--- src/rtl/isquare_pkg.sv ---
// Shared types and sizing constants for the isquare block.
package isquare_pkg;

   typedef enum logic [1:0] {
      IDLE = 2'd0,
      MUL  = 2'd1,
      BCD  = 2'd2,
      DONE = 2'd3
   } state_t;

   localparam int unsigned X_W      = 8;
   localparam int unsigned SQ_W     = 16;
   localparam int unsigned BCD_W    = 20;
   localparam int unsigned MUL_ITER = 8;
   localparam int unsigned BCD_ITER = 16;

endpackage

--- src/rtl/isquare_dabble_adj.sv ---
// Double-dabble digit correction: add 3 to a BCD digit that is 5 or more.
module dabble_adj (
   input  logic [3:0] d,
   output logic [3:0] q
);

   // Pre-shift correction so the following left shift carries correctly into the next digit
   always_comb begin
      q = d;
      if (d >= 4'd5) q = d + 4'd3;
   end

endmodule

--- src/rtl/isquare.sv ---
// Sequential squarer: shift-add multiply of x by itself, then double-dabble
// conversion of the 16-bit product to five packed BCD digits.
module isquare #(
   parameter int unsigned X_W = isquare_pkg::X_W
) (
   input  logic             clk,
   input  logic             clr,
   input  logic             start,
   input  logic [X_W-1:0]   x,
   output logic [2*X_W-1:0] sq,
   output logic [19:0]      sq_bcd,
   output logic             busy,
   output logic             done
);

   import isquare_pkg::*;

   localparam int unsigned SQW   = 2 * X_W;
   localparam int unsigned MUL_N = X_W;
   localparam int unsigned BCD_N = SQW;
   localparam int unsigned CNT_W = $clog2(BCD_N);
   localparam int unsigned NDIG  = BCD_W / 4;

   state_t            state;
   logic [X_W-1:0]    opnd;
   logic [SQW-1:0]    mcand;
   logic [SQW-1:0]    acc;
   logic [BCD_W-1:0]  bcd;
   logic [CNT_W-1:0]  cnt;

   logic [SQW-1:0]    acc_add;
   logic [SQW-1:0]    acc_rot;
   logic [BCD_W-1:0]  bcd_adj;
   logic [BCD_W-1:0]  bcd_next;

   for (genvar g = 0; g < NDIG; g++) begin : g_adj
      dabble_adj u_adj (
         .d (bcd[g*4 +: 4]),
         .q (bcd_adj[g*4 +: 4])
      );
   end

   // Next-value datapath for one multiply step and one double-dabble step.
   // The accumulator rotates during BCD so that after all BCD_N steps it is
   // back to the product, which is then published as sq.
   always_comb begin
      acc_add  = acc;
      if (opnd[0]) acc_add = acc + mcand;
      acc_rot  = {acc[SQW-2:0], acc[SQW-1]};
      bcd_next = {bcd_adj[BCD_W-2:0], acc[SQW-1]};
   end

   // Control FSM, iteration counter, datapath registers and result outputs
   always_ff @(posedge clk) begin
      if (!clr) begin
         state  <= IDLE;
         opnd   <= '0;
         mcand  <= '0;
         acc    <= '0;
         bcd    <= '0;
         cnt    <= '0;
         sq     <= '0;
         sq_bcd <= '0;
      end else begin
         case (state)
            IDLE: begin
               if (start) begin
                  opnd  <= x;
                  mcand <= SQW'(x);
                  acc   <= '0;
                  bcd   <= '0;
                  cnt   <= '0;
                  state <= MUL;
               end
            end
            MUL: begin
               acc   <= acc_add;
               mcand <= mcand << 1;
               opnd  <= opnd >> 1;
               if (cnt == CNT_W'(MUL_N - 1)) begin
                  cnt   <= '0;
                  state <= BCD;
               end else begin
                  cnt <= cnt + 1'b1;
               end
            end
            BCD: begin
               bcd <= bcd_next;
               acc <= acc_rot;
               if (cnt == CNT_W'(BCD_N - 1)) begin
                  cnt    <= '0;
                  sq     <= acc_rot;
                  sq_bcd <= bcd_next;
                  state  <= DONE;
               end else begin
                  cnt <= cnt + 1'b1;
               end
            end
            DONE: begin
               state <= IDLE;
            end
            default: state <= IDLE;
         endcase
      end
   end

   // Status flags decoded from the registered state
   always_comb begin
      busy = (state == MUL) || (state == BCD);
      done = (state == DONE);
   end

endmodule

--- config.mk ---
export PLATFORM = asap7
export DESIGN_NAME = isquare
export DESIGN_NICKNAME = d
export VERILOG_FILES = /design/src/rtl/isquare_pkg.sv /design/src/rtl/isquare_dabble_adj.sv /design/src/rtl/isquare.sv
export SDC_FILE = /design/constraint.sdc
export NUM_CORES = 1
export LEC_CHECK = 0
export BUFFER_PORTS_ARGS = -buffer_cell BUFx2_ASAP7_75t_R
export CAP_MARGIN = 0
export CORE_UTILIZATION = 50
export CORNER = BC
export DETAILED_ROUTE_END_ITERATION = 8
export GPL_TIMING_DRIVEN = 0
export PLACE_DENSITY_LB_ADDON = 0.25
export SLEW_MARGIN = 20
export SYNTH_ARGS = -nofsm -noshare
export SYNTH_HDL_FRONTEND = slang
export SYNTH_SLANG_ARGS = --single-unit
export TNS_END_PERCENT = 1
--- constraint.sdc ---
# times in ps, capacitances in fF
create_clock -name clk -period 466 [get_ports clk]
set_input_delay 0 -clock clk [delete_from_list [all_inputs] [get_ports clk]]
set_output_delay 0 -clock clk [all_outputs]
set_load 3 [all_outputs]
==> results of run 1 <==
cells by family after synthesis:
kind of cell	Yosys count	synth area share, %
compound gates	202	27.7
simple gates	187	20.1
buf+inv	139	9.17
flops	101	34.2
xor+xnor	39	7.36
fa+ha+maj	9	1.46
power groups by stage:
| stage | registers (mW) | logic (mW) | clock network, mW |
|---|---|---|---|
| global placement | 0.362 | 0.114 | 0 |
| global route | 0.350 | 0.124 | 0.238 |
| detailed placement | 0.362 | 0.115 | 0 |
| floorplan | 0.361 | 0.100 | 0 |
| CTS | 0.349 | 0.119 | 0.229 |
| finish | 0.349 | 0.120 | 0.227 |
layout by cell type (no fill, tap or decap), types with 2 or more instances in the layout:
cell type | synthesis | layout
OR2x2 | 23 | 23
OR5x1 | 2 | 2
AOI221x1 | 2 | 2
INVx1 | 86 | 86
OR3x1 | 21 | 21
XOR2x2 | 12 | 12
OA211x2 | 40 | 40
AO21x1 | 42 | 42
MAJx2 | 8 | 8
XNOR2x1 | 5 | 5
OA221x2 | 2 | 2
AND3x1 | 10 | 10
BUFx3 | 9 | 9
NAND3x1 | 6 | 6
BUFx6f | 2 | 2
XNOR2x2 | 22 | 22
DFFHQNx1 | 101 | 101
OAI21x1 | 11 | 11
OA21x2 | 39 | 39
AO221x1 | 24 | 24
AND2x2 | 53 | 53
OAI22x1 | 18 | 18
AO32x1 | 15 | 15
OR4x1 | 7 | 7
NOR3x1 | 3 | 3
OA22x2 | 4 | 4
BUFx2 | 41 | 109
NAND2x1 | 31 | 31
BUFx4 | 0 | 9
NOR2x1 | 27 | 27
OR3x2 | 2 | 2
per-layer routing:
layer  vias to the layer above  share of wire [%]
M7                           -                  0
M6                           0                  0
M5                           0                2.1
M4                          45                8.5
M3                         366                 51
M2                        3485                 38
M1                        2474                  -
final cells by class:
cell class	instances	area (um^2)
Clock inverter	5	0.758
Fill cell	881	73.3
Inverter	87	3.82
Timing Repair Buffer	68	4.96
Buffer	52	4.07
Clock buffer	11	1.59
Multi-Input combinational cell	437	48.7
Tap cell	96	2.80
Sequential cell	101	29.5
worst max-delay path: stages, from the launching register on:
cell,delay (ps)
DFFHQNx1,54
NOR2x1,22
FAx1,29
MAJx2,25
OA221x2,21
NOR3x1,14
OA211x2,27
OR5x1,35
NAND3x1,14
metrics by stage:
stage                     area [um^2]  cells  power (mW)  hold slack, ps  util [%]
after floorplan                  86.0    677       0.461            14.7         -
after global placement           92.2    820       0.476            28.6      54.5
after detailed placement         92.2    820       0.477            28.6      54.5
after CTS                        96.1    857       0.697            7.08      56.7
after global routing             96.1    857       0.713            7.18      56.7
final                            96.1    857       0.696            9.53      56.7
state kept, by name (all words and copies together), names as in the netlist:
signal	flops
acc	16
bcd	20
cnt	4
mcand	16
opnd	8
sq	16
sq_bcd	19
state	2
final timing paths:
path	from	endpoint	cells past startpoint
worst max-delay path	mcand[0]	acc[12]	8
worst min-delay path	x[0]	mcand[0]	6
worst max register to register	mcand[0]	acc[12]	8
worst min register to register	sq_bcd[10]	sq_bcd[10]	2
repair_timing:
action                     CTS  global route
resized for setup            0             0
setup endpoints to repair    0             0
setup buffers                0             0
hold endpoints to repair    22             0
hold buffers                21             0
==> flow_summary.yaml, run 1 <==
status:
  status: "complete, no violations"
pwr:
  seq_power_share_pct: 50.2
  leakage_nw: 63.9
  power_switching_uw: 200
  clock_power_share_pct: 32.6
  internal_power_uw: 497
  vdd.ir_drop.worst_mv: 2.29
  p_comb_share_pct: 17.3
  netSwitchingFraction_pct: 28.7
  power.density_mw_per_mm2: 7250
drt:
  wl_um: 1870
  drt_pre_antenna_iters: 4
  wl_m3_um: 951
  ant_nets: 0
  vias_per_cell: 7.43
  drcViolationCount: 0
  wl_per_cell_um: 2.18
  dr_wl_m4_um: 159
  wl_m2_um: 715
  vias: 6370
  drtIter0Drc: 148
setup_path:
  start_kind: "flip-flop"
  r2r_slack_ps: 213
  crit_type: "flip-flop to flip-flop"
  crit_arrival_ps: 294
  required_ps: 507
  end_kind: "flip-flop"
  critPathMaxFanout: 5
timing:
  rsz0062_at_grt: "false"
  worst_slack_ps: 213
  finClkSkew_ps: 4.90
  report.final.hold_viol_count: 0
  slew_violations: 0
  fin_tns_setup_ps: 0
  finalCriticalPeriod_ps: 253
  setup_viol: 0
  fmax_mhz: 3960
  worstMarginPinSlew_ps: 73.1
  slew_headroom_pct: 77.2
  finalCritPeriodShare_pct: 54.3
clock_network:
  cts_root_buf: "BUFx4"
  cts_tree: "done"
  htreeDepth: 3
  clk_latency_ps: 53
  cts_buffer_depth: 2
  clock-sinks: 101
  cts_buffers: 9
  clk_pin_slew_ps: 23
grt:
  m4_usage_pct: 2.18
  track_usage_pct: 10.0
  grt_max_degree: 19
  grt_pass1_wl_um: 2910
  top_usage_layer: "M2"
  overflow: 0
  m3_usage_pct: 21.1
  grtUsagem2_pct: 22.8
  first_global_vias: 5788
placed_design:
  pre_cts_ws_ps: 220
  port_buffers: 47
  place_congestion: 0.571
  dp_hpwl_um: 1360
yosys:
  async_flop_share_pct: 0
  synth.net_count: 689
  yosysTopAreaCell: "DFFHQNx1"
  ys_seq_area_share_pct: 34.2
  yosys_warnings: 1
  synth_area_leaders: "DFFHQNx1, OA211x2, AND2x2"
  synth_common_cells: "DFFHQNx1, INVx1, AND2x2"
  synth_area_per_cell_um2: 0.127
  synth_ff_type: "DFFHQNx1"
  syn_inst: 677
  netlist_area_um2: 86.0
  ys_types: 39
  ys_ff_latch: 101
  synth.most_common_cell: "DFFHQNx1"
  synth_top_area_share_pct: 34.2
die:
  die-area_um2: 228
  coreArea_um2: 169
  die_x_um: 15.1
  start_util_pct: 50.8
  fp.dieH_um: 15.1
  row_count: 48
  design.portCount: 49
hold_path:
  hold_class: "input port to flip-flop"
layout:
  synthToLayoutAreaGrowth_pct: 11.7
  drive_gt1_share_pct: 45.5
  finalNetCount: 768
  antennaDiodeCount: 0
job:
  cap_violations: 0
No activity file was read; power rests on OpenSTA's default activity.
==> run 2: changes to the inputs <==
- ABC_AREA: not set -> 1
- clock period: 466 -> 254 ps (I/O delays scaled with it)
==> flow_summary.yaml, run 2 <==
layout:
  top_register: "bcd"
  mostFrequentLayoutCell: "INVx1"
  largestRegisters: "bcd: 20 flops, sq_bcd: 19 flops"
  drive_gt1_share_pct: 35.6
  finalNetCount: 845
  largest_register_ff_count: 20
  antennaDiodeCount: 0
  fillers: 956
  most-common-layout-cells: "INVx1, DFFHQNx1, BUFx2"
  synthToLayoutAreaGrowth_pct: 11.7
job:
  cap_violations: 0
yosys:
  synth_common_cells: "INVx1, DFFHQNx1, AO21x1"
  synth_area_leaders: "DFFHQNx1, AO21x1, AND2x2"
  synth_comb_area_leader: "compound AO/OA/AOI/OAI gates"
  synth.most_common_cell: "INVx1"
  synth_compound_area_share_pct: 30.5
  ys_seq_area_share_pct: 33.2
  synth-simple-area-share_pct: 20.1
  ys_types: 29
  yosys_warnings: 1
  ys_ff_latch: 101
  synth_xor_area_share_pct: 5.61
  async_flop_share_pct: 0
  synth.net_count: 770
  synth_area_per_cell_um2: 0.117
  syn_inst: 758
  netlist_area_um2: 88.7
  yosysTopAreaCell: "DFFHQNx1"
  synth_ff_type: "DFFHQNx1"
  synthAdderAreaFrac_pct: 0.526
  synth_top_area_share_pct: 33.2
placed_design:
  port_buffers: 48
  pre_cts_ws_ps: 35.3
  place_congestion: 0.570
  dp_hpwl_um: 1370
clock_network:
  cts_tree: "done"
  clk_latency_ps: 51
  cts_root_buf: "BUFx4"
  htreeDepth: 3
  cts_buffer_depth: 2
  cts_buffers: 9
  clk_pin_slew_ps: 23
  cts_resized: 0
  clock-sinks: 101
pwr:
  clock_power_share_pct: 26.3
  leakage_nw: 63.7
  vdd.ir_drop.worst_mv: 4.70
  power.density_mw_per_mm2: 17400
  finalPower_mw: 1.73
  netSwitchingFraction_pct: 33.6
  seq_power_share_pct: 40.9
  power_switching_uw: 580
  internal_power_mw: 1.15
  p_comb_share_pct: 32.8
setup_path:
  r2r_start: "state[1]"
  required_ps: 297
  end_kind: "flip-flop"
  cp_slowest_cell: "DFFHQNx1"
  setup.worst_path.start: "state[1]"
  start_kind: "flip-flop"
  crit_type: "flip-flop to flip-flop"
  critPathMaxFanout: 10
  crit_arrival_ps: 262
  cp_slowest_stage_delay_ps: 46
  path_cells: "INVx1 -> NAND2x1 -> INVx2 -> AND2x4 -> INVx2 -> BUFx3 -> OA21x2 -> OA21x2"
  reg2reg_depth: 8
timing:
  rsz0062_at_grt: "false"
  slew_violations: 0
  slew_headroom_pct: 84.1
  fin_tns_setup_ps: 0
  finClkSkew_ps: 3.69
  finalCritPeriodShare_pct: 86.3
  finalCriticalPeriod_ps: 219
  report.final.hold_viol_count: 0
  worst_slack_ps: 34.8
  setup_viol: 0
  fmax_mhz: 4560
  worstMarginPinSlew_ps: 50.9
grt:
  overflow: 0
  m3_usage_pct: 19.1
  track_usage_pct: 9.29
  m4_usage_pct: 1.64
  first_global_vias: 6014
  top_usage_layer: "M2"
  grtUsagem2_pct: 22.0
  grt_max_degree: 18
  grt_pass1_wl_um: 2800
die:
  die_x_um: 15.3
  start_util_pct: 50.5
  die-area_um2: 235
  coreArea_um2: 176
  row_count: 49
  fp.dieH_um: 15.3
  design.portCount: 49
drt:
  drt_pre_antenna_iters: 3
  ant_nets: 0
  vias: 6267
  drcViolationCount: 0
  wl_per_cell_um: 1.83
  drtIter0Drc: 101
  wl_um: 1710
  vias_per_cell: 6.70
status:
  status: "complete, no violations"
hold_path:
  hold_class: "input port to flip-flop"
  hold_depth: 4
  worstHoldStart: "clr"
run 2: changes by cell type after synthesis, sizes merged, moves of 12 or more:
cell	before	now
AO221	24	0
AOI21	1	44
BUF	52	40
AND2	53	73
NOR2	27	71
XNOR2	27	8
INV	87	127
OR2	24	0
OAI21	11	35
AO21	42	96
OAI22	18	4
OA211	40	18
OR3	23	0
run 2: path summary, 6_finish.rpt:
| kind | endpoint | slack (ps) |
|---|---|---|
| hold reg to reg | sq[5] | 37 |
| setup reg to reg | sq[6] | 35 |
| hold / removal | sq_bcd[6] | 2 |
| setup / recovery | sq[6] | 35 |
run 2: cells by family after synthesis:
family	after synthesis
AOI/OAI and AO/OA	259
xor gates and xnor gates	31
adders and majority gates	3
buffers and inverters	167
DFF	101
and+or+nand+nor	197
run 2: critical path, delay by kind of cell, from the launching register on:
family	cells	cell delay, ps
compound gates	2	37
buf+inv	4	77
flops	1	46
simple gates	2	48
run 2: power groups by stage:
stage | clock network (mW) | logic, mW | registers [mW]
6_report | 0.454 | 0.566 | 0.707
5_1_grt | 0.473 | 0.589 | 0.710
3_5_place_dp | 0 | 0.557 | 0.732
4_1_cts | 0.458 | 0.565 | 0.707
2_1_floorplan | 0 | 0.499 | 0.727
3_3_place_gp | 0 | 0.552 | 0.731
run 2: layer usage:
layer | part of all wire [%] | wire length (um)
M2 | 42 | 713
M3 | 49 | 848
M4 | 6.4 | 109
M5 | 2.5 | 42
M6 | 0 | 0
M7 | 0 | 0
run 2: what timing repair did:
action                                 in CTS  in global routing
setup buffers                               0                  0
endpoints found under the hold margin      49                  0
hold buffers                               16                  0
run 2: final cells by class:
cell class                 instances  area, um^2  area share (%)
sequential                       101        29.5            29.7
tap                               98        2.86            2.89
inverter                         127        5.64            5.70
multi-input combinational        490        50.3            50.8
clock buffer                      13        2.10            2.12
buffer                            40        3.24            3.27
timing repair buffer              64        4.67            4.71
clock inverter                     3       0.744           0.751
run 2: through the flow:
stage                     instances  util, %  hold WS, ps  area (um^2)
after floorplan                 758        -         17.7         88.7
after global placement          904     54.1         30.3         95.0
after detailed placement        904     54.1         30.9         95.0
after CTS                       936     56.4        0.470         99.0
after global routing            936     56.4        0.893         99.0
final                           936     56.4         2.29         99.0
==> run 3: changes to the inputs <==
--- a/config.mk
+++ b/config.mk
@@ -6,5 +6,5 @@
 export NUM_CORES = 1
 export LEC_CHECK = 0
-export ABC_AREA = 1
+export ABC_AREA = 0
 export BUFFER_PORTS_ARGS = -buffer_cell BUFx2_ASAP7_75t_R
 export CAP_MARGIN = 0
==> constraint.sdc (replaced) <==
# times in ps, capacitances in fF
create_clock -name clk -period 254 [get_ports clk]
set_input_delay 0 -clock clk [delete_from_list [all_inputs] [get_ports clk]]
set_output_delay 0 -clock clk [all_outputs]
set_load 5 [all_outputs]
==> flow_summary.yaml, run 3 (same netlist as run 1, synthesis figures left out) <==
timing:
  slew_violations: 0
  report.final.hold_viol_count: 0
  finClkSkew_ps: 4.45
  rsz0062_at_grt: "false"
  slew_headroom_pct: 76.9
  worstMarginPinSlew_ps: 74.0
  fmax_mhz: 4040
  whs_ps: 9.44
  fin_tns_setup_ps: 0
  finalCritPeriodShare_pct: 97.3
  setup_viol: 0
  finalCriticalPeriod_ps: 247
drt:
  wl_um: 1870
  drtIter0Drc: 137
  vias: 6398
  wl_per_cell_um: 2.18
  drcViolationCount: 0
  vias_per_cell: 7.47
  ant_nets: 0
  drt_pre_antenna_iters: 6
setup_path:
  r2r_end: "acc[12]"
  end_kind: "flip-flop"
  cp_slowest_cell: "DFFHQNx2"
  worstSetupEndpoint: "acc[12]"
  crit_type: "flip-flop to flip-flop"
  r2r_start: "mcand[0]"
  path_cells: "NOR2x1 -> FAx1 -> MAJx2 -> OA221x2 -> NOR3x1 -> OA211x2 -> OR5x1 -> NAND3x1"
  setup.worst_path.start: "mcand[0]"
  cp_slowest_stage_delay_ps: 52
  required_ps: 295
  crit_arrival_ps: 288
  start_kind: "flip-flop"
  r2r_slack_ps: 7
  reg2reg_depth: 8
  critPathMaxFanout: 5
layout:
  antennaDiodeCount: 0
  mostFrequentLayoutCell: "BUFx2"
  largestRegisters: "bcd: 20 flops, sq_bcd: 19 flops"
  finalNetCount: 768
  drive_gt1_share_pct: 45.6
  top_register: "bcd"
  most-common-layout-cells: "BUFx2, DFFHQNx1, INVx1"
  largest_register_ff_count: 20
  synthToLayoutAreaGrowth_pct: 11.8
grt:
  track_usage_pct: 10.0
  grt_max_degree: 19
  overflow: 0
  first_global_vias: 5788
  grt_pass1_wl_um: 2910
placed_design:
  place_congestion: 0.571
  port_buffers: 47
  dp_hpwl_um: 1360
clock_network:
  cts_tree: "done"
  cts_buffer_depth: 2
  cts_buffers: 9
  clk_latency_ps: 52
  clk_pin_slew_ps: 23
  clock-sinks: 101
  htreeDepth: 3
  cts_root_buf: "BUFx4"
die:
  start_util_pct: 50.8
  row_count: 48
  coreArea_um2: 169
  fp.dieH_um: 15.1
  design.portCount: 49
  die-area_um2: 228
  die_x_um: 15.1
hold_path:
  hold_class: "input port to flip-flop"
pwr:
  vdd.ir_drop.worst_mv: 4.19
  leakage_nw: 63.9
  power.density_mw_per_mm2: 13300
  finalPower_mw: 1.28
job:
  cap_violations: 0
status:
  status: "complete, no violations"
run 3: cell count changes in the layout (fill, tap and decap cells not counted), sizes merged, moves of 22 or more:
| cell | delta |
|---|---|
| AO221 | +24 |
| OR2 | +24 |
| OR3 | +23 |
| OAI21 | -24 |
| INV | -37 |
| AOI21 | -43 |
| OA211 | +22 |
| AO21 | -54 |
| NOR2 | -44 |
run 3: cell type report:
type | count | area [um^2]
buffer | 52 | 4.07
clock buffer | 11 | 1.59
clock inverter | 5 | 0.758
fill | 883 | 73.2
inverter | 87 | 3.82
multi-input combinational | 437 | 48.7
sequential | 101 | 29.5
tap | 96 | 2.80
timing repair buffer | 68 | 4.96
run 3: where the power goes:
part           internal, mW  leakage (nW)  switching [mW]  total (mW)
Sequential            0.619          16.6          0.0221       0.641
Combinational         0.110          45.5           0.111       0.221
Clock                 0.182          1.82           0.234       0.417
Total                 0.911          63.9           0.367        1.28
run 3: worst max-delay path: cells and delay by family (launching register included):
family,cells,cell delay [ps]
simple gates,4,82
fa+ha+maj,2,53
flops,1,52
compound gates,2,48
run 3: per-layer routing:
metal  wire [um]  global-route usage, %  part of all wire (%)  up-vias
M1             -                      -                     -     2474
M3           952                   21.1                    51      359
M5            39                   2.25                   2.1        0
M6             0                      0                     0        0
M2           719                   22.8                    39     3517
M7             0                      0                     0        -
M4           155                   2.18                   8.3       48
run 3: worst min path at each step:
stage | start | to | slack, ps | cells past startpoint
4_1_cts | x[0] | mcand[0] | 7 | 6
2_1_floorplan | x[0] | mcand[0] | 15 | 2
3_3_place_gp | x[0] | mcand[0] | 29 | 3
5_1_grt | x[7] | opnd[7] | 7 | 6
6_report | x[7] | opnd[7] | 9 | 6
3_5_place_dp | x[0] | mcand[0] | 29 | 3
run 3: metrics by stage:
stage | area (um^2) | std cells | setup slack [ps] | utilization, %
floorplan | 86.0 | 677 | 20.3 | -
global placement | 92.2 | 820 | 6.98 | 54.5
detailed placement | 92.2 | 820 | 7.63 | 54.5
CTS | 96.1 | 857 | 3.61 | 56.7
global route | 96.1 | 857 | 1.29 | 56.7
finish | 96.1 | 857 | 6.75 | 56.7
run 3: repair_timing:
item / 4_1_cts / 5_1_grt
setup buffers: 0 / 0
setup endpoints to repair: 0 / 1
hold buffers: 21 / 0
endpoints found under the hold margin: 22 / 0
resized for setup: 0 / 1
